The PDK used here is IHP SG13G2 with a modified .lib file: the timing, capacitance and power values were changed, while the .lef, .gds and wire RC files are unchanged. All results below are for the modified .lib, and differ from what the original PDK gives.

`src/rtl/alu_issue.sv`:
```
// Issue/response front end for the combinational 32-bit ALU of the multi-cycle RV32I core.
// Decodes one instruction per handshake, drives registered ALU inputs and returns a writeback/branch response.
module alu_issue #(
   parameter int XLEN = 32
) (
   input  logic            clk,
   input  logic            reset,
   input  logic            in_valid,
   output logic            in_ready,
   input  logic [6:0]      opcode,
   input  logic [2:0]      funct3,
   input  logic            funct7_5,
   input  logic [XLEN-1:0] rs1_data,
   input  logic [XLEN-1:0] rs2_data,
   input  logic [XLEN-1:0] imm,
   input  logic [4:0]      rd,
   output logic [XLEN-1:0] alu_in1,
   output logic [XLEN-1:0] alu_in2,
   output logic [3:0]      alu_control,
   input  logic [XLEN-1:0] alu_result,
   input  logic            zero,
   output logic            out_valid,
   input  logic            out_ready,
   output logic            out_we,
   output logic [4:0]      out_rd,
   output logic [XLEN-1:0] out_data,
   output logic            out_branch,
   output logic            out_taken,
   output logic            out_illegal
);

   typedef enum logic [1:0] {
      IDLE,
      EXEC,
      RESP
   } state_t;

   state_t state, state_next;

   logic       dec_legal;
   logic [3:0] dec_code;
   logic       dec_use_imm;
   logic       dec_branch;
   logic       dec_bne;

   logic       bne_q;
   logic       write_q;

   always_comb begin
      dec_legal   = 1'b0;
      dec_code    = 4'b0000;
      dec_use_imm = 1'b0;
      dec_branch  = 1'b0;
      dec_bne     = 1'b0;
      case (opcode)
         7'b0110011: begin
            case (funct3)
               3'b000: begin
                  dec_legal = 1'b1;
                  dec_code  = funct7_5 ? 4'b0110 : 4'b0010;
               end
               3'b111: begin dec_legal = 1'b1; dec_code = 4'b0000; end
               3'b110: begin dec_legal = 1'b1; dec_code = 4'b0001; end
               3'b010: begin dec_legal = 1'b1; dec_code = 4'b0111; end
               default: ;
            endcase
         end
         7'b0010011: begin
            dec_use_imm = 1'b1;
            case (funct3)
               3'b000: begin dec_legal = 1'b1; dec_code = 4'b0010; end
               3'b111: begin dec_legal = 1'b1; dec_code = 4'b0000; end
               3'b110: begin dec_legal = 1'b1; dec_code = 4'b0001; end
               3'b010: begin dec_legal = 1'b1; dec_code = 4'b0111; end
               default: ;
            endcase
         end
         7'b1100011: begin
            dec_code   = 4'b0110;
            dec_branch = 1'b1;
            case (funct3)
               3'b000: dec_legal = 1'b1;
               3'b001: begin dec_legal = 1'b1; dec_bne = 1'b1; end
               default: ;
            endcase
         end
         default: ;
      endcase
   end

   always_ff @(posedge clk) begin
      if (reset) state <= IDLE;
      else       state <= state_next;
   end

   always_comb begin
      state_next = state;
      case (state)
         IDLE: if (in_valid) state_next = dec_legal ? EXEC : RESP;
         EXEC: state_next = RESP;
         RESP: if (out_ready) state_next = IDLE;
         default: state_next = IDLE;
      endcase
   end

   assign in_ready  = (state == IDLE);
   assign out_valid = (state == RESP);

   // Illegal encodings skip EXEC, so the ALU registers keep whatever the last legal op left there.
   always_ff @(posedge clk) begin
      if (reset) begin
         alu_in1     <= '0;
         alu_in2     <= '0;
         alu_control <= 4'b0000;
         out_we      <= 1'b0;
         out_rd      <= 5'd0;
         out_data    <= '0;
         out_branch  <= 1'b0;
         out_taken   <= 1'b0;
         out_illegal <= 1'b0;
         bne_q       <= 1'b0;
         write_q     <= 1'b0;
      end else begin
         case (state)
            IDLE: begin
               if (in_valid) begin
                  out_rd    <= rd;
                  out_we    <= 1'b0;
                  out_taken <= 1'b0;
                  if (dec_legal) begin
                     alu_in1     <= rs1_data;
                     alu_in2     <= dec_use_imm ? imm : rs2_data;
                     alu_control <= dec_code;
                     out_branch  <= dec_branch;
                     out_illegal <= 1'b0;
                     bne_q       <= dec_bne;
                     write_q     <= !dec_branch && (rd != 5'd0);
                  end else begin
                     out_branch  <= 1'b0;
                     out_illegal <= 1'b1;
                     out_data    <= '0;
                     write_q     <= 1'b0;
                  end
               end
            end
            EXEC: begin
               out_data  <= alu_result;
               out_taken <= out_branch && (bne_q ? !zero : zero);
               out_we    <= write_q;
            end
            default: ;
         endcase
      end
   end

endmodule
```
`config.mk`:
```
export PLATFORM = ihp-sg13g2
export DESIGN_NAME = alu_issue
export DESIGN_NICKNAME = d
export VERILOG_FILES = /design/src/rtl/alu_issue.sv
export SDC_FILE = /design/constraint.sdc
export NUM_CORES = 1
export LEC_CHECK = 0
export BUFFER_PORTS_ARGS = -buffer_cell sg13g2_buf_2
export CORE_ASPECT_RATIO = 0.7
export CORE_MARGIN = 24
export CORE_UTILIZATION = 45
export DETAILED_ROUTE_END_ITERATION = 8
export LIB_FILES = /design/modified/sg13g2_stdcell_typ_1p20V_25C.lib
export PLACE_DENSITY = 0.9
export SLEW_MARGIN = 20
export SYNTH_ARGS = -nofsm -noshare
export SYNTH_HDL_FRONTEND = slang
export SYNTH_SLANG_ARGS = --single-unit
```
`constraint.sdc`:
```
create_clock -name clk -period 0.95 [get_ports clk]
set_input_delay 0.095 -clock clk [delete_from_list [all_inputs] [get_ports clk]]
set_output_delay 0.095 -clock clk [all_outputs]
set_load 0.05 [all_outputs]
```
`ihp-sg13g2_excerpts/config.mk`:
```
# Excerpt of ihp-sg13g2/config.mk
# A value set with ?= is a default, which the design's own settings replace.
export DONT_USE_CELLS += \
sg13g2_lgcp_1 \
sg13g2_sighold \
sg13g2_slgcp_1 \
sg13g2_dfrbp_2
export IO_PLACER_V ?= Metal2
export IO_PLACER_H ?= Metal3
export CORE_MARGIN ?= 17.5
export PLACE_DENSITY ?= 0.65
export MIN_ROUTING_LAYER    ?= Metal2
export MAX_ROUTING_LAYER    ?= Metal5
```
`ihp-sg13g2_excerpts/tech.lef`:
```
# Excerpt of ihp-sg13g2/lef/sg13g2_tech.lef
LAYER Metal2
  TYPE ROUTING ;
  DIRECTION VERTICAL ;
  PITCH 0.48 ;
  WIDTH 0.20 ;
END Metal2
LAYER Metal3
  TYPE ROUTING ;
  DIRECTION HORIZONTAL ;
  PITCH 0.42 ;
  WIDTH 0.20 ;
END Metal3
LAYER Metal4
  TYPE ROUTING ;
  DIRECTION VERTICAL ;
  PITCH 0.48 ;
  WIDTH 0.20 ;
END Metal4
LAYER Metal5
  TYPE ROUTING ;
  DIRECTION HORIZONTAL ;
  PITCH 0.42 ;
  WIDTH 0.20 ;
END Metal5
# Excerpt of ihp-sg13g2/lef/sg13g2_stdcell.lef
SITE CoreSite
  CLASS CORE ;
  SIZE 0.48 BY 3.78 ;
END CoreSite
```
`ihp-sg13g2_excerpts/setRC.tcl`:
```
# Excerpt of ihp-sg13g2/setRC.tcl
# Resistance in kohm and capacitance in pF, per um of wire. Final timing uses extracted values instead.
set_layer_rc -layer Metal2 -resistance 2.53519E-03 -capacitance 1.69121E-04
set_layer_rc -layer Metal3 -resistance 1.54329E-03 -capacitance 1.82832E-04
set_layer_rc -layer Metal4 -resistance 6.31424E-04 -capacitance 1.66454E-04
set_layer_rc -layer Metal5 -resistance 6.84051E-04 -capacitance 8.57431E-05
set_wire_rc -signal -resistance 2.07259E-03 -capacitance 1.73072E-04
set_wire_rc -clock -resistance 2.48603E-03 -capacitance 1.44812E-04
```
`ihp-sg13g2_excerpts/modified/cells.lib`:
```
/* modified .lib (not the original values) */
/* Excerpt of the modified library that the flow read. Cells: for some kinds of gate, the type with
   the most total area after synthesis of the first run. It also covers part of the worst setup path
   after synthesis of the first run. Some of that path's arcs have their delay table, with only the
   index points near the path's slews and loads. Further tables are examples, with their first few
   index points only. Everything else is left out. */
/* /design/modified/sg13g2_stdcell_typ_1p20V_25C.lib (modified) */
library (sg13g2_stdcell_typ_1p20V_25C) {
  delay_model : table_lookup;
  capacitive_load_unit (1,pf);
  leakage_power_unit : "1pW";
  time_unit : "1ns";
  voltage_unit : "1V";
  input_threshold_pct_fall : 50;
  input_threshold_pct_rise : 50;
  nom_voltage : 1.2;
  output_threshold_pct_fall : 50;
  output_threshold_pct_rise : 50;
  slew_lower_threshold_pct_fall : 20;
  slew_lower_threshold_pct_rise : 20;
  slew_upper_threshold_pct_fall : 80;
  slew_upper_threshold_pct_rise : 80;
  power_lut_template (POWER_7x7ds1) {
    variable_1 : input_transition_time;
    variable_2 : total_output_net_capacitance;
  }
  lu_table_template (TIMING_DELAY_7x7ds1) {
    variable_1 : input_net_transition;
    variable_2 : total_output_net_capacitance;
  }
  power_lut_template (passive_POWER_7x1ds1) {
    variable_1 : input_transition_time;
  }
  cell (sg13g2_a21oi_1) {
    area : 9.072;
    cell_leakage_power : 159.123;
    pin (Y) {
      direction : "output";
      function : "!((A1*A2)+B1)";
      timing () {
        related_pin : "A2";
        timing_sense : negative_unate;
        timing_type : combinational;
        cell_rise (TIMING_DELAY_7x7ds1) {
          index_1 ("0.0186, 0.0966, 0.174");
          index_2 ("0.001, 0.0234, 0.039");
          values ( \
            "0.0417586, 0.141703, 0.210366", \
            "0.0631746, 0.166924, 0.235695", \
            "0.0761034, 0.188082, 0.257515" \
          );
        }
      }
      internal_power () {
        related_pin : "B1";
        rise_power (POWER_7x7ds1) {
          index_1 ("0.0186, 0.0966, 0.174");
          index_2 ("0.001, 0.0234");
          values ( \
            "0.0015213, 0.00182483", \
            "0.00148097, 0.00165601", \
            "0.00158544, 0.00160408" \
          );
        }
      }
    }
    pin (A1) {
      direction : "input";
      capacitance : 0.00379754;
      rise_capacitance : 0.00376226;
      fall_capacitance : 0.00383282;
    }
    pin (A2) {
      direction : "input";
      capacitance : 0.00384236;
      rise_capacitance : 0.00390073;
      fall_capacitance : 0.00378398;
    }
    pin (B1) {
      direction : "input";
      capacitance : 0.00362665;
      rise_capacitance : 0.00371549;
      fall_capacitance : 0.00353782;
    }
  }
  cell (sg13g2_and2_1) {
    area : 9.072;
    pin (X) {
      direction : "output";
      function : "(A*B)";
      timing () {
        related_pin : "B";
        timing_sense : positive_unate;
        timing_type : combinational;
        cell_rise (TIMING_DELAY_7x7ds1) {
          index_1 ("0.0966, 0.174, 0.3294");
          index_2 ("0.001, 0.0234, 0.039");
          values ( \
            "0.0753187, 0.126846, 0.159144", \
            "0.0909164, 0.143331, 0.175671", \
            "0.113415, 0.167697, 0.19998" \
          );
        }
      }
    }
    pin (A) {
      direction : "input";
      capacitance : 0.00353416;
      rise_capacitance : 0.00353667;
      fall_capacitance : 0.00353163;
    }
    pin (B) {
      direction : "input";
      capacitance : 0.00352521;
      rise_capacitance : 0.0035994;
      fall_capacitance : 0.00345101;
    }
  }
  cell (sg13g2_and4_1) {
    area : 14.5152;
    cell_leakage_power : 188.367;
    pin (X) {
      direction : "output";
      function : "(A*B*C*D)";
    }
    pin (A) {
      direction : "input";
      capacitance : 0.00329398;
      rise_capacitance : 0.0032754;
      fall_capacitance : 0.00331256;
    }
    pin (B) {
      direction : "input";
      capacitance : 0.00346915;
      rise_capacitance : 0.00351706;
      fall_capacitance : 0.00342122;
    }
    pin (C) {
      direction : "input";
      capacitance : 0.00346275;
      rise_capacitance : 0.00352361;
      fall_capacitance : 0.0034019;
    }
    pin (D) {
      direction : "input";
      capacitance : 0.00347382;
      rise_capacitance : 0.00354779;
      fall_capacitance : 0.00339983;
    }
  }
  cell (sg13g2_buf_16) {
    area : 45.36;
    cell_leakage_power : 1773.3;
    pin (X) {
      direction : "output";
      function : "A";
    }
    pin (A) {
      direction : "input";
      capacitance : 0.0197779;
      rise_capacitance : 0.0201095;
      fall_capacitance : 0.0194462;
    }
  }
  cell (sg13g2_buf_2) {
    area : 9.072;
    pin (X) {
      direction : "output";
      function : "A";
      timing () {
        related_pin : "A";
        timing_sense : positive_unate;
        timing_type : combinational;
        cell_rise (TIMING_DELAY_7x7ds1) {
          index_1 ("0.0186, 0.0966");
          index_2 ("0.001, 0.0468");
          values ( \
            "0.0560683, 0.126202", \
            "0.0935084, 0.164723" \
          );
        }
      }
    }
    pin (A) {
      direction : "input";
      capacitance : 0.00303834;
      rise_capacitance : 0.00308908;
      fall_capacitance : 0.0029876;
    }
  }
  cell (sg13g2_dfrbpq_1) {
    area : 48.9888;
    cell_leakage_power : 1174.19;
    pin (Q) {
      direction : "output";
      function : "IQ";
      timing () {
        related_pin : "CLK";
        timing_sense : non_unate;
        timing_type : rising_edge;
        cell_fall (TIMING_DELAY_7x7ds1) {
          index_1 ("0.0186, 0.0966, 0.174");
          index_2 ("0.001, 0.0234");
          values ( \
            "0.0848568, 0.115015", \
            "0.105542, 0.135769", \
            "0.119447, 0.149659" \
          );
        }
      }
    }
    pin (CLK) {
      direction : "input";
      capacitance : 0.00354519;
      rise_capacitance : 0.00380077;
      fall_capacitance : 0.00324701;
      internal_power () {
        rise_power (passive_POWER_7x1ds1) {
          index_1 ("0.0186, 0.0966");
          values ( \
            "0.0114887, 0.0110869" \
          );
        }
      }
    }
    pin (D) {
      direction : "input";
      capacitance : 0.00181711;
      rise_capacitance : 0.0018042;
      fall_capacitance : 0.00183004;
    }
    pin (RESET_B) {
      direction : "input";
      capacitance : 0.00651092;
      rise_capacitance : 0.00652364;
      fall_capacitance : 0.00650033;
    }
    ff (IQ,IQN) {
      clear : "RESET_B'";
      clocked_on : "CLK";
      next_state : "D";
    }
  }
  cell (sg13g2_inv_1) {
    area : 5.4432;
    cell_leakage_power : 137.977;
    pin (Y) {
      direction : "output";
      function : "!(A)";
      timing () {
        related_pin : "A";
        timing_sense : negative_unate;
        timing_type : combinational;
        cell_rise (TIMING_DELAY_7x7ds1) {
          index_1 ("0.0186, 0.0966, 0.174");
          index_2 ("0.001, 0.0234");
          values ( \
            "0.0180969, 0.0747093", \
            "0.0350534, 0.112094", \
            "0.0435242, 0.141706" \
          );
        }
      }
    }
    pin (A) {
      direction : "input";
      capacitance : 0.00432985;
      rise_capacitance : 0.00440799;
      fall_capacitance : 0.00425172;
    }
  }
  cell (sg13g2_mux2_1) {
    area : 18.144;
    cell_leakage_power : 399.069;
    pin (X) {
      direction : "output";
      function : "(!S*A0)+(S*A1)";
      timing () {
        related_pin : "A0";
        timing_sense : positive_unate;
        timing_type : combinational;
        cell_rise (TIMING_DELAY_7x7ds1) {
          index_1 ("0.0186, 0.0966, 0.174");
          index_2 ("0.001, 0.0234, 0.039");
          values ( \
            "0.0567666, 0.107509, 0.139404", \
            "0.0822841, 0.133266, 0.16523", \
            "0.0996486, 0.151272, 0.183339" \
          );
        }
      }
    }
    pin (A0) {
      direction : "input";
      capacitance : 0.00411521;
      rise_capacitance : 0.00417805;
      fall_capacitance : 0.00405236;
    }
    pin (A1) {
      direction : "input";
      capacitance : 0.00426922;
      rise_capacitance : 0.00433181;
      fall_capacitance : 0.00420663;
    }
    pin (S) {
      direction : "input";
      capacitance : 0.00747446;
      rise_capacitance : 0.00754295;
      fall_capacitance : 0.00740596;
    }
  }
  cell (sg13g2_nand3_1) {
    area : 9.072;
    cell_leakage_power : 117.699;
    pin (Y) {
      direction : "output";
      function : "!(A*B*C)";
      timing () {
        related_pin : "A";
        timing_sense : negative_unate;
        timing_type : combinational;
        cell_fall (TIMING_DELAY_7x7ds1) {
          index_1 ("0.0186, 0.0966");
          index_2 ("0.001, 0.0234, 0.039");
          values ( \
            "0.0360223, 0.147799, 0.224111", \
            "0.0569249, 0.178006, 0.254753" \
          );
        }
      }
      internal_power () {
        related_pin : "C";
        rise_power (POWER_7x7ds1) {
          index_1 ("0.0186, 0.0966");
          index_2 ("0.001, 0.0234, 0.039");
          values ( \
            "0.00237494, 0.00238697, 0.00234697", \
            "0.00216054, 0.00227923, 0.00227338" \
          );
        }
      }
    }
    pin (A) {
      direction : "input";
      capacitance : 0.0037437;
      rise_capacitance : 0.00379046;
      fall_capacitance : 0.00369694;
    }
    pin (B) {
      direction : "input";
      capacitance : 0.00391234;
      rise_capacitance : 0.00404938;
      fall_capacitance : 0.00377529;
    }
    pin (C) {
      direction : "input";
      capacitance : 0.00387292;
      rise_capacitance : 0.00403033;
      fall_capacitance : 0.00371552;
    }
  }
  cell (sg13g2_nor2_1) {
    area : 7.2576;
    cell_leakage_power : 115.264;
    pin (Y) {
      direction : "output";
      function : "!(A+B)";
      timing () {
        related_pin : "A";
        timing_sense : negative_unate;
        timing_type : combinational;
        cell_rise (TIMING_DELAY_7x7ds1) {
          index_1 ("0.0186, 0.0966");
          index_2 ("0.039, 0.0648");
          values ( \
            "0.162872, 0.254745", \
            "0.182355, 0.2746" \
          );
        }
      }
    }
    pin (A) {
      direction : "input";
      capacitance : 0.00456102;
      rise_capacitance : 0.00451827;
      fall_capacitance : 0.00460377;
    }
    pin (B) {
      direction : "input";
      capacitance : 0.00437859;
      rise_capacitance : 0.00448915;
      fall_capacitance : 0.00426801;
    }
  }
  cell (sg13g2_o21ai_1) {
    area : 9.072;
    cell_leakage_power : 191.226;
    pin (Y) {
      direction : "output";
      function : "!((A1+A2)*B1)";
      timing () {
        related_pin : "A1";
        timing_sense : negative_unate;
        timing_type : combinational;
        cell_rise (TIMING_DELAY_7x7ds1) {
          index_1 ("0.0186, 0.0966, 0.174");
          index_2 ("0.001, 0.0234");
          values ( \
            "0.0528048, 0.176665", \
            "0.0753252, 0.202265", \
            "0.0899684, 0.224174" \
          );
        }
      }
    }
    pin (A1) {
      direction : "input";
      capacitance : 0.00333783;
      rise_capacitance : 0.00342954;
      fall_capacitance : 0.00324613;
    }
    pin (A2) {
      direction : "input";
      capacitance : 0.00330719;
      rise_capacitance : 0.00349226;
      fall_capacitance : 0.00312212;
    }
    pin (B1) {
      direction : "input";
      capacitance : 0.00317753;
      rise_capacitance : 0.00326662;
      fall_capacitance : 0.00308844;
    }
  }
  cell (sg13g2_or2_1) {
    area : 9.072;
    cell_leakage_power : 283.791;
    pin (X) {
      direction : "output";
      function : "(A+B)";
      timing () {
        related_pin : "A";
        timing_sense : positive_unate;
        timing_type : combinational;
        cell_rise (TIMING_DELAY_7x7ds1) {
          index_1 ("0.0186, 0.0966, 0.174");
          index_2 ("0.001, 0.0234");
          values ( \
            "0.038893, 0.0844153", \
            "0.064536, 0.110419", \
            "0.0810729, 0.127556" \
          );
        }
      }
    }
    pin (A) {
      direction : "input";
      capacitance : 0.00281437;
      rise_capacitance : 0.0028036;
      fall_capacitance : 0.00282514;
    }
    pin (B) {
      direction : "input";
      capacitance : 0.00261872;
      rise_capacitance : 0.00267781;
      fall_capacitance : 0.00255961;
    }
  }
  cell (sg13g2_tiehi) {
    area : 7.2576;
    cell_leakage_power : 126.003;
    pin (L_HI) {
      direction : "output";
      function : "1";
    }
  }
  cell (sg13g2_xnor2_1) {
    area : 14.5152;
    cell_leakage_power : 321.366;
    pin (Y) {
      direction : "output";
      function : "!(A^B)";
      timing () {
        related_pin : "A";
        timing_sense : non_unate;
        timing_type : combinational;
        cell_rise (TIMING_DELAY_7x7ds1) {
          index_1 ("0.0186, 0.0966, 0.174");
          index_2 ("0.001, 0.0234, 0.039");
          values ( \
            "0.0310058, 0.106257, 0.157518", \
            "0.0467045, 0.124592, 0.176061", \
            "0.0564569, 0.140429, 0.192343" \
          );
        }
      }
    }
    pin (A) {
      direction : "input";
      capacitance : 0.00618397;
      rise_capacitance : 0.00622048;
      fall_capacitance : 0.00614746;
    }
    pin (B) {
      direction : "input";
      capacitance : 0.00559714;
      rise_capacitance : 0.00562057;
      fall_capacitance : 0.00557371;
    }
  }
}
```
(results with the modified .lib)
# Cells and area after synthesis of the first run, for the excerpt's cell types
[synth_cells_by_type] lib_cell="dfrbpq_1" n=112 total_area_um2=5486.7
[synth_cells_by_type] lib_cell="a21oi_1" n=109 total_area_um2=988.8
[synth_cells_by_type] lib_cell="nand3_1" n=98 total_area_um2=889.1
[synth_cells_by_type] lib_cell="o21ai_1" n=67 total_area_um2=607.8
[synth_cells_by_type] lib_cell="mux2_1" n=32 total_area_um2=580.6
[synth_cells_by_type] lib_cell="buf_16" n=10 total_area_um2=453.6
[synth_cells_by_type] lib_cell="buf_2" n=9 total_area_um2=81.6
[synth_cells_by_type] lib_cell="nor2_1" n=6 total_area_um2=43.5
[synth_cells_by_type] lib_cell="and4_1" n=2 total_area_um2=29.0
[synth_cells_by_type] lib_cell="or2_1" n=2 total_area_um2=18.1
[synth_cells_by_type] lib_cell="xnor2_1" n=1 total_area_um2=14.5
[synth_cells_by_type] lib_cell="inv_1" n=2 total_area_um2=10.9
[synth_cells_by_type] lib_cell="and2_1" n=1 total_area_um2=9.1
[synth_cells_by_type] lib_cell="tiehi" n=1 total_area_um2=7.3
[synth_cells_by_type] lib_cell="other types (18)" n=120 total_area_um2=1187.1
[synth_cells_by_type] lib_cell="total" n=572 total_area_um2=10407.9

# Slew, load and delay along the worst setup path after synthesis of the first run
# Ideal clock, no wire load.
[synth_path_start] path_kind="register to register" launch_clock_arrival_ns=0.0000
[synth_arcs] lib_cell="dfrbpq_1" arc="CLK -> Q" edge_in_out="rise -> fall" input_transition_ns=0.0000 fanout=5 load_pF=0.0195 arc_delay_ns=0.1048
[synth_arcs] lib_cell="nor2_1" arc="A -> Y" edge_in_out="fall -> rise" input_transition_ns=0.0372 fanout=3 load_pF=0.0576 arc_delay_ns=0.2339
[synth_arcs] lib_cell="and2_1" arc="B -> X" edge_in_out="rise -> rise" input_transition_ns=0.2988 fanout=1 load_pF=0.0031 arc_delay_ns=0.1140
[synth_arcs] lib_cell="buf_2" arc="A -> X" edge_in_out="rise -> rise" input_transition_ns=0.0254 fanout=6 load_pF=0.0164 arc_delay_ns=0.0829
[synth_arcs] lib_cell="buf_2" arc="A -> X" edge_in_out="rise -> rise" input_transition_ns=0.0451 fanout=10 load_pF=0.0371 arc_delay_ns=0.1243
[synth_arcs] lib_cell="buf_2" arc="A -> X" edge_in_out="rise -> rise" input_transition_ns=0.0855 fanout=10 load_pF=0.0379 arc_delay_ns=0.1454
[synth_arcs] lib_cell="nand3_1" arc="A -> Y" edge_in_out="rise -> fall" input_transition_ns=0.0877 fanout=1 load_pF=0.0038 arc_delay_ns=0.0694
[synth_arcs] lib_cell="a21oi_1" arc="A2 -> Y" edge_in_out="fall -> rise" input_transition_ns=0.0553 fanout=1 load_pF=0.0018 arc_delay_ns=0.0555
[synth_capture] t_arrival_ns=0.9303 t_required_ns=0.8818 path_slack_ns=-0.0485

(results with the modified .lib)
==> summary.md, run 1 <==
| Metric | Value |
|---|---|
| Sw Share | `19.1%` |
| Metal2 wire length | `17200 um` |
| Final setup viols | `0` |
| Initial drt markers | `371` |
| Fmax | `1120 MHz` |
| Static leakage | `1060 nW` |
| Hold path endpoint | `alu_in2[9]` |
| Die Ht | `175 um` |
| Depth of the worst hold-timing path | `4` |
| Share of post-route cells with drive strength above 1 | `31.6%` |
| Vias/cell | `5.68` |
| Slew Viols, Final | `0` |
| Seq. cell area | `0.00549 mm^2` |
| Grt total ovfl | `0` |
| Crit-path max FO | `8` |
| R2r setup slk | `0.07 ns` |
| Critical Path Max Stage Delay | `0.15 ns` |
| Max-fanout violation count | `1` |
| CTS tree | `done` |
| Overall Power | `10.9 mW` |
| # DRC | `0` |
| Worst setup margin | `0.0570 ns` |
| Fillcell total | `986` |
| Cell count after synthesis | `572` |
| Status | `finished, violations left` |
| Psw | `2.07 mW` |
| Detailed Route WL | `32900 um` |
| CTS buffer count | `17` |
| Yosys top cell by area | `dfrbpq_1` |
| Crit end category | `register` |
| Drt wl/cell | `30.1 um` |
| Total of max-cap violations | `0` |
| Dpl ws | `-0.220 ns` |
| Failing checks | `max-fanout violations` |
| Metal3 WL post-DR | `14400 um` |
| Number of buffers added on ports | `258` |
| RR Endpoint | `alu_in1[4]` |
| CTS root buffer | `buf_8` |
| Core ar. | `0.0226 mm^2` |
| Min-delay src | `rs2_data[9]` |
| Relative slew margins | `92.1%` |
| Routed length on Metal4 | `1330 um` |
| Top cells by area, synth | `dfrbpq_1, a21oi_1, nand3_1, o21ai_1, mux2_1` |
| Slew @ Worst Pin | `0.199 ns` |
| CP arrival | `1.15 ns` |
| Rows | `33` |
| Vias in the first global route | `6492` |
| Fin crit share | `94.0%` |
| Final Core Density | `71.0%` |
| Cell at the slowest stage of the critical path | `nand3b_1` |
| H-Tree Depth | `4` |
| Final instance area | `0.0161 mm^2` |
| Minimum clock period | `0.893 ns` |
| VDD IR max | `10.1 mV` |
| Internal power | `8.79 mW` |
| Die area | `0.0403 mm^2` |
| RSZ-0062 raised after global routing | `no` |
| Share of power burned in registers | `61.5%` |
| Most used cell, CP | `buf_1` |
| Largest net degree at the start of global routing | `17` |
| Initial antenna violation count | `0` |
| Class of the worst hold path | `in -> reg` |
| GP Congestion | `0.599` |
| Distinct cell type count after synthesis | `32` |
| R2r worst-path depth | `7` |
| Drt pass-1 iters | `5` |
| CTS Buffer Depth | `2` |
| DP Cell Count | `994` |
| Worst hold slack | `0.0150 ns` |
| Die W | `230 um` |
| Post-synthesis register bit count | `112` |
| Initial Util | `46.0%` |
| Sink Count | `112` |
| # diodes | `0` |
| Clk pwr share | `30.3%` |
| I/O Pins | `260` |
| Yosys warning count | `1` |
| Gr usage total | `10.6%` |
| Multi-input logic area | `0.00393 mm^2` |
| Final Non-Filler Cells | `1091` |
| Comb pwr share | `8.2%` |
| Detail Placement HPWL | `24800 um` |
| Fin Setup TNS | `0 ns` |
| Pwr Density | `676 mW/mm^2` |
| Syn avg cell area | `18.2 um^2` |
| Vias | `6200` |
| Final Hold Viols | `0` |
| Post-synthesis sequential area ratio | `52.7%` |
| CP Launch Type | `primary input` |
| Final ANT Viol Nets | `0` |
| Worst R2R Start | `state[0]` |
| Nets | `1242` |
| First-pass GRT wire length | `47900 um` |
| Clock Latency Late Sink | `0.32 ns` |
| Primary FF master, synth | `dfrbpq_1` |
| CP cell instances | `buf_2, nand3b_1, nor4_2, buf_1, a21oi_2, buf_4, buf_8, buf_1, o21ai_1, a21oi_1` |
| Req. time, crit path | `1.20 ns` |
| Top-area cell type share of the netlist area | `52.7%` |
| DP Area | `0.0140 mm^2` |
| Post-Syn Area | `0.0104 mm^2` |
| Clock skew | `0.00610 ns` |
| CP Class | `in -> reg` |
| Layout Area Growth over Synthesis | `54.3%` |
| Tapcell count | `0` |
| Clock slew at reported path FFs | `0.03 ns` |
## sequential cells by signal, summed over array words and instances (netlist names)
register and flops:
bne_q 1, alu_in1 32, state 2, write_q 1, out_taken 1, out_we 1
out_data 32, out_branch 1, alu_in2 32, out_rd 5, alu_control 3, out_illegal 1
## cells by family (layout without fill, tap and decap cells)
family,count (synthesis),count (layout),synth area share [%]
AO/OA/AOI/OAI,215,215,19.5
AND/OR/NAND/NOR,143,143,12.5
flip-flops,112,112,52.7
buffers and inverters,67,475,9.43
multiplexers,32,32,5.58
other,2,113,0.139
XOR/XNOR,1,1,0.139
## Yosys cell counts, types with 2 or more instances
library cell,n
dfrbpq_1,112
a21oi_1,109
nand3_1,98
o21ai_1,67
buf_1,37
a22oi_1,34
mux2_1,32
nand2_1,19
buf_16,10
buf_2,9
nor2_1,6
buf_4,5
buf_8,4
a21o_1,3
nand2b_1,3
nor3_1,3
and4_1,2
inv_1,2
nand4_1,2
nor4_1,2
or2_1,2
## how the worst max path moves through the flow
stage                         start           to  slack, ns  cells after the start
final                     opcode[4]   alu_in1[4]       0.06                     10
after detailed placement  opcode[0]   alu_in1[6]      -0.22                     10
after global routing      opcode[4]   alu_in1[4]       0.01                     10
after floorplan           opcode[2]  alu_in1[10]       0.04                      9
after CTS                     reset   alu_in1[0]       0.02                      6
after global placement    opcode[0]  alu_in2[15]      -0.04                      8
## final cells by class
| cell class | instances | share of cell area (%) |
|---|---|---|
| Clock buffer | 17 | 4.67 |
| Inverter | 2 | 0.0678 |
| Multi-Input combinational cell | 391 | 24.5 |
| Sequential cell | 112 | 34.2 |
| Tie cell | 113 | 5.11 |
| Timing Repair Buffer | 456 | 31.5 |
## worst max-delay path: cells and delay by family
family,cells,cell delay [ns]
simple gates,2,0.25
buf+inv,5,0.52
compound gates,3,0.27
## layout by cell type (no fill, tap or decap), types with 2 or more instances in the layout
master	netlist	layout
buf_4	5	12
nand2_1	19	19
a22oi_1	34	34
mux2_1	32	32
nand2b_1	3	3
a21oi_1	109	109
o21ai_1	67	67
or2_1	2	2
inv_1	2	2
nor3_1	3	3
buf_8	4	27
buf_1	37	53
dlygate4sd3_1	0	80
dfrbpq_1	112	112
and4_1	2	2
nand4_1	2	2
nand3_1	98	98
tiehi	1	112
buf_16	10	16
nor2_1	6	5
nor4_1	2	2
buf_2	9	285
a21o_1	3	3
## timing repair
item / 4_1_cts / 5_1_grt
setup buffers: 0 / 0
hold buffers: 79 / 1
resized for setup: 0 / 2
hold endpoints to repair: 76 / 1
endpoints found under the setup margin: 0 / 14
## layer usage
layer,vias to the layer above,track usage [%],share of wire (%)
Metal5,-,0,0
Metal4,0,0.476,4.0
Metal3,198,16.5,44
Metal2,2888,26.4,52
Metal1,3114,-,-
## power by group through the flow
stage	registers, mW	clock network (mW)	logic, mW
after CTS	6.67	3.31	0.858
after global placement	6.74	0	0.692
after floorplan	6.78	0	0.321
final	6.68	3.29	0.894
after global routing	6.67	3.48	0.961
after detailed placement	6.74	0	0.706
No activity file was read; power rests on OpenSTA's default activity.
==> inputs of run 2 (changes only) <==
Settings changed: CORE_UTILIZATION 45 to 50, PLACE_DENSITY 0.9 to 0.94, SETUP_SLACK_MARGIN from default to 0.3.
Clock period 0.95 ns to 1.02 ns, I/O delays scaled along.
(results with the modified .lib)
==> run 2 against run 1 <==
Against the previous run: power down 4.1%; die area down 7.6%; sequential cell count did not move; design area up 9.6%; wire length is 32% higher; setup slack hardly changed; clock power shrank 5%; via count up 18%; utilization grew 16 points; the run still ends with max-fanout violations unresolved; final cell count up 2.2%; combinational power grew 21%; clock-buffer cell count is the same.
==> summary.md, run 2 (synthesized netlist as in run 1, its figures left out) <==
| Metric | Value |
|---|---|
| Status | `finished, violations left` |
| Failing checks | `max-fanout violations` |
| Vias in the first global route | `6614` |
| Biggest regs | `alu_in1 (32), alu_in2 (32), out_data (32)` |
| Fin crit share | `94.4%` |
| CTS tree | `done` |
| Drt pass-1 iters | `5` |
| RR Endpoint | `alu_control[0]` |
| DP Cell Count | `990` |
| CTS buffer count | `17` |
| Static leakage | `637 nW` |
| CTS Buffer Depth | `2` |
| Most frequent cells in the layout | `buf_2, tiehi, dfrbpq_1` |
| RSZ-0062 raised after global routing | `yes` |
| Die W | `220 um` |
| GP Congestion | `0.616` |
| Core ar. | `0.0202 mm^2` |
| Gr usage total | `12.4%` |
| Final Non-Filler Cells | `1115` |
| Min-delay src | `imm[24]` |
| Nets | `1266` |
| Class of the worst hold path | `in -> reg` |
| Vias/cell | `6.58` |
| Slew Viols, Final | `0` |
| Slew @ Worst Pin | `0.226 ns` |
| Crit end category | `register` |
| CP Class | `in -> reg` |
| Rows | `31` |
| Crit-path max FO | `7` |
| Tapcell count | `0` |
| Hold path endpoint | `alu_in2[24]` |
| Dpl ws | `-0.423 ns` |
| Detailed Route WL | `43400 um` |
| Most common cell after layout, fill and taps aside | `buf_2` |
| Clock Latency Late Sink | `0.32 ns` |
| Die Ht | `169 um` |
| # DRC | `0` |
| Sink Count | `112` |
| Max-fanout violation count | `1` |
| Vias | `7342` |
| Largest net degree at the start of global routing | `17` |
| R2r worst-path depth | `6` |
| Layout Area Growth over Synthesis | `69.2%` |
| Worst setup margin | `0.0574 ns` |
| Detail Placement HPWL | `24900 um` |
| Final Hold Viols | `0` |
| Total of max-cap violations | `0` |
| Clock slew at reported path FFs | `0.03 ns` |
| Die area | `0.0372 mm^2` |
| CP Launch Type | `primary input` |
| Final ANT Viol Nets | `0` |
| Share of post-route cells with drive strength above 1 | `35.0%` |
| Clock skew | `0.00724 ns` |
| Fillcell total | `548` |
| Grt total ovfl | `0` |
| H-Tree Depth | `4` |
| Pwr Density | `592 mW/mm^2` |
| Minimum clock period | `0.963 ns` |
| Worst R2R Start | `state[0]` |
| # diodes | `0` |
| Initial drt markers | `842` |
| Depth of the worst hold-timing path | `4` |
| Relative slew margins | `91.0%` |
| Fmax | `1040 MHz` |
| Number of buffers added on ports | `258` |
| CP arrival | `1.21 ns` |
| VDD IR max | `6.55 mV` |
| CTS root buffer | `buf_8` |
| First-pass GRT wire length | `51400 um` |
| Final setup viols | `0` |
| R2r setup slk | `0.13 ns` |
| Initial Util | `51.6%` |
| Initial antenna violation count | `0` |
| I/O Pins | `260` |
| Req. time, crit path | `1.27 ns` |
| Drt wl/cell | `38.9 um` |
-- run 2: cell count changes in the layout (fill, tap and decap cells not counted), sizes merged --
cell | before | now
dlygate4sd3 | 80 | 73
buf | 393 | 424
-- run 2: cell type report --
cell class                 count  area (um^2)  share of cell area (%)
multi-input combinational    391         3970                    22.6
tie                          113          820                    4.66
sequential                   112         5490                    31.2
clock buffer                  17          749                    4.26
timing repair buffer         480         6560                    37.3
inverter                       2         12.7                  0.0721
-- run 2: worst max path at each step --
stage	startpoint	to	slack [ns]	cells after the start
after floorplan	opcode[2]	alu_in1[10]	0.12	9
after global placement	opcode[0]	out_data[5]	-0.0001	8
after detailed placement	opcode[0]	out_data[18]	-0.42	10
after CTS	state[1]	alu_in2[25]	0.25	6
after global routing	opcode[4]	alu_in1[5]	0.08	10
final	opcode[6]	alu_in1[5]	0.06	10
-- run 2: metrics by stage --
stage	util, %	hold WS (ns)	total power, mW	TNS [ns]	area [um^2]
6_report	87.2	0.0191	10.4	0	17600
5_1_grt	87.2	0.00294	10.6	0	17600
4_1_cts	81.7	0.00231	10.1	0	16500
3_5_place_dp	68.8	0.173	6.91	-13.66	13900
3_3_place_gp	68.7	0.169	6.90	-0.000107	13900
2_1_floorplan	-	0.173	6.61	0	11300
-- run 2: critical path, stage by stage --
cell	delay (ns)
buf_2	0.07
nand3b_1	0.12
buf_1	0.13
nor4_2	0.14
buf_2	0.13
a21oi_2	0.07
buf_8	0.12
buf_4	0.10
o21ai_1	0.13
a21oi_1	0.10
-- run 2: per-layer routing --
metal | part of all wire, % | vias to the layer above | track usage [%] | wire [um]
Metal1 | - | 3153 | - | -
Metal5 | 0.32 | - | 0.00940 | 138
Metal3 | 41 | 637 | 19.2 | 17800
Metal2 | 47 | 3524 | 31.0 | 20400
Metal4 | 12 | 28 | 0.760 | 5090
-- run 2: power breakdown --
part / total (mW) / switching (mW) / internal (mW)
logic: 1.08 / 0.600 / 0.475
clock network: 3.12 / 1.49 / 1.63
registers: 6.22 / 0.0137 / 6.21
total: 10.4 / 2.10 / 8.31
-- run 2: repair_timing --
| action | 4_1_cts | 5_1_grt |
|---|---|---|
| pin swaps | 57 | 67 |
| gates resized for setup | 77 | 145 |
| hold endpoints to repair | 73 | 0 |
| endpoints found under the setup margin | 110 | 169 |
| hold buffers | 73 | 0 |
| setup buffers | 22 | 13 |
==> inputs of run 3 (changes only) <==
Settings changed: SETUP_SLACK_MARGIN 0.3 to 0.15.
(results with the modified .lib)
==> run 3 against run 2 <==
Against the previous run: the flow still finishes with violations (max-fanout violations); global-route usage down 0.79 points; design area down 10%; critical path depth down 3; combinational power down 24%; sequential share of layout area up 3.5 points; register-to-register slack better by 0.07 ns; sequential cell count unchanged; wire length down 23%; final cell count down 3.0%; clock skew down 0.0024 ns; largest cell class is now flip-flops and latches; critical endpoint is now alu_in1[24]; non-clock buffer count down 34; via count down 15%.
==> summary.md, run 3 (synthesized netlist as in run 1, its figures left out) <==
| Metric | Value |
|---|---|
| Multi-input logic area | `0.00393 mm^2` |
| Class of the worst hold path | `in -> reg` |
| Critical Path Max Stage Delay | `0.22 ns` |
| WP buf/inv | `2` |
| Final setup viols | `0` |
| First-pass GRT wire length | `48300 um` |
| Relative slew margins | `91.4%` |
| Initial drt markers | `408` |
| Depth of the worst hold-timing path | `4` |
| DP Cell Count | `990` |
| Die Ht | `169 um` |
| Final ANT Viol Nets | `0` |
| Static leakage | `772 nW` |
| CP Launch Type | `primary input` |
| Crit-path max FO | `8` |
| Vias/cell | `5.80` |
| GP Congestion | `0.623` |
| R2r worst-path depth | `5` |
| Fillcell total | `779` |
| Largest net degree at the start of global routing | `17` |
| Nets | `1232` |
| Slew @ Worst Pin | `0.216 ns` |
| Fin crit share | `80.2%` |
| CTS tree | `done` |
| Cell count along the critical path | `7` |
| Minimum clock period | `0.818 ns` |
| Fin Setup TNS | `0 ns` |
| R2r setup slk | `0.20 ns` |
| Core ar. | `0.0202 mm^2` |
| VDD IR max | `75.4 mV` |
| Clock slew at reported path FFs | `0.03 ns` |
| Tapcell count | `0` |
| # diodes | `0` |
| CTS Buffer Depth | `2` |
| Die W | `220 um` |
| CP arrival | `1.07 ns` |
| Final Hold Viols | `0` |
| # DRC | `0` |
| Drt wl/cell | `30.8 um` |
| Seq. cell area | `0.00549 mm^2` |
| Clock skew | `0.00489 ns` |
| Share of post-route cells with drive strength above 1 | `30.2%` |
| Most frequent cells in the layout | `buf_2, dfrbpq_1, tiehi` |
| RSZ-0062 raised after global routing | `no` |
| Detail Placement HPWL | `25000 um` |
| Cell at the slowest stage of the critical path | `buf_1` |
| Final Non-Filler Cells | `1081` |
| Fmax | `1220 MHz` |
| Initial Util | `51.6%` |
| CP cell instances | `buf_2, nand3b_1, nor4_2, a21o_2, buf_1, nand3_1, a21oi_1` |
| Max-fanout violation count | `1` |
| Crit end category | `register` |
| Grt total ovfl | `0` |
| Final Core Density | `78.3%` |
| Die area | `0.0372 mm^2` |
| CTS buffer count | `17` |
| Slew Viols, Final | `0` |
| H-Tree Depth | `4` |
| Layout Area Growth over Synthesis | `51.8%` |
| Status | `finished, violations left` |
| Biggest regs | `alu_in1 (32), alu_in2 (32), out_data (32)` |
| Pwr Density | `636 mW/mm^2` |
| Rows | `31` |
| Overall Power | `10.1 mW` |
| Gr usage total | `11.6%` |
| Total of max-cap violations | `0` |
| Initial antenna violation count | `0` |
| Failing checks | `max-fanout violations` |
| CP delay by family, top | `simple AND/OR/NAND/NOR gates` |
| Sink Count | `112` |
| Most common cell after layout, fill and taps aside | `buf_2` |
| I/O Pins | `260` |
| Vias in the first global route | `6450` |
| Detailed Route WL | `33300 um` |
| Number of buffers added on ports | `258` |
| Drt pass-1 iters | `5` |
| Req. time, crit path | `1.27 ns` |
| Clock Latency Late Sink | `0.32 ns` |
| CP Class | `in -> reg` |
| Vias | `6266` |
| CTS root buffer | `buf_8` |
==> run 3: changes by cell type in the layout (fill, tap and decap cells not counted), moves of 2 or more <==
cell and change:
buf_2 +57, buf_8 -52, buf_4 -45, buf_1 +19, buf_16 -11, nand2_1 +4
nand2_2 -4, dfrbpq_1 +2, dfrbpq_2 -2, dlygate4sd3_1 -2, nor3_1 +2, nor3_2 -2
==> run 3: stage by stage <==
stage | hold slack, ns | setup WS (ns) | instance area, um^2
after floorplan | 0.173 | 0.117 | 11200
after global placement | 0.168 | -0.0225 | 13800
after detailed placement | 0.169 | -0.0514 | 13800
after CTS | 0.00999 | 0.150 | 15700
after global routing | 0.00436 | 0.151 | 15800
final | 0.0216 | 0.202 | 15800
==> run 3: timing repair <==
action | CTS | global route
pin swaps | 0 | 3
setup endpoints to repair | 25 | 24
gates resized for setup | 2 | 9
setup buffers | 0 | 3
hold buffers | 71 | 0
endpoints found under the hold margin | 72 | 0
==> run 3: path summary, 6_finish.rpt <==
check / start / end
setup / recovery: opcode[4] / alu_in1[24]
hold / removal: rs2_data[17] / alu_in2[17]
setup reg to reg: state[0] / alu_in1[24]
hold reg to reg: alu_control[1] / alu_control[1]
==> run 3: metal layers <==
layer   global-route usage, %  vias to the layer above  wire (um)
Metal4                   1.20                        6       1790
Metal5                      0                        -         17
Metal1                      -                     3088          -
Metal2                   27.9                     2914      16800
Metal3                   18.4                      258      14700
==> run 3: worst reg2reg max path: stages, from the launching register on <==
cell	delay, ns
dfrbpq_1	0.12
nor2_2	0.06
and2_2	0.14
buf_1	0.21
nand3_1	0.13
a21oi_1	0.09
==> run 3: power breakdown <==
part           internal (mW)  switching (mW)  total, mW
combinational          0.328           0.489      0.816
sequential              6.21          0.0103       6.22
clock                   1.63            1.40       3.03
==> run 3: area by class of cell <==
class	count	share of cell area, %
sequential	112	34.7
tie	113	5.19
multi-input combinational	391	24.9
clock buffer	17	4.74
inverter	2	0.0689
timing repair buffer	446	30.4
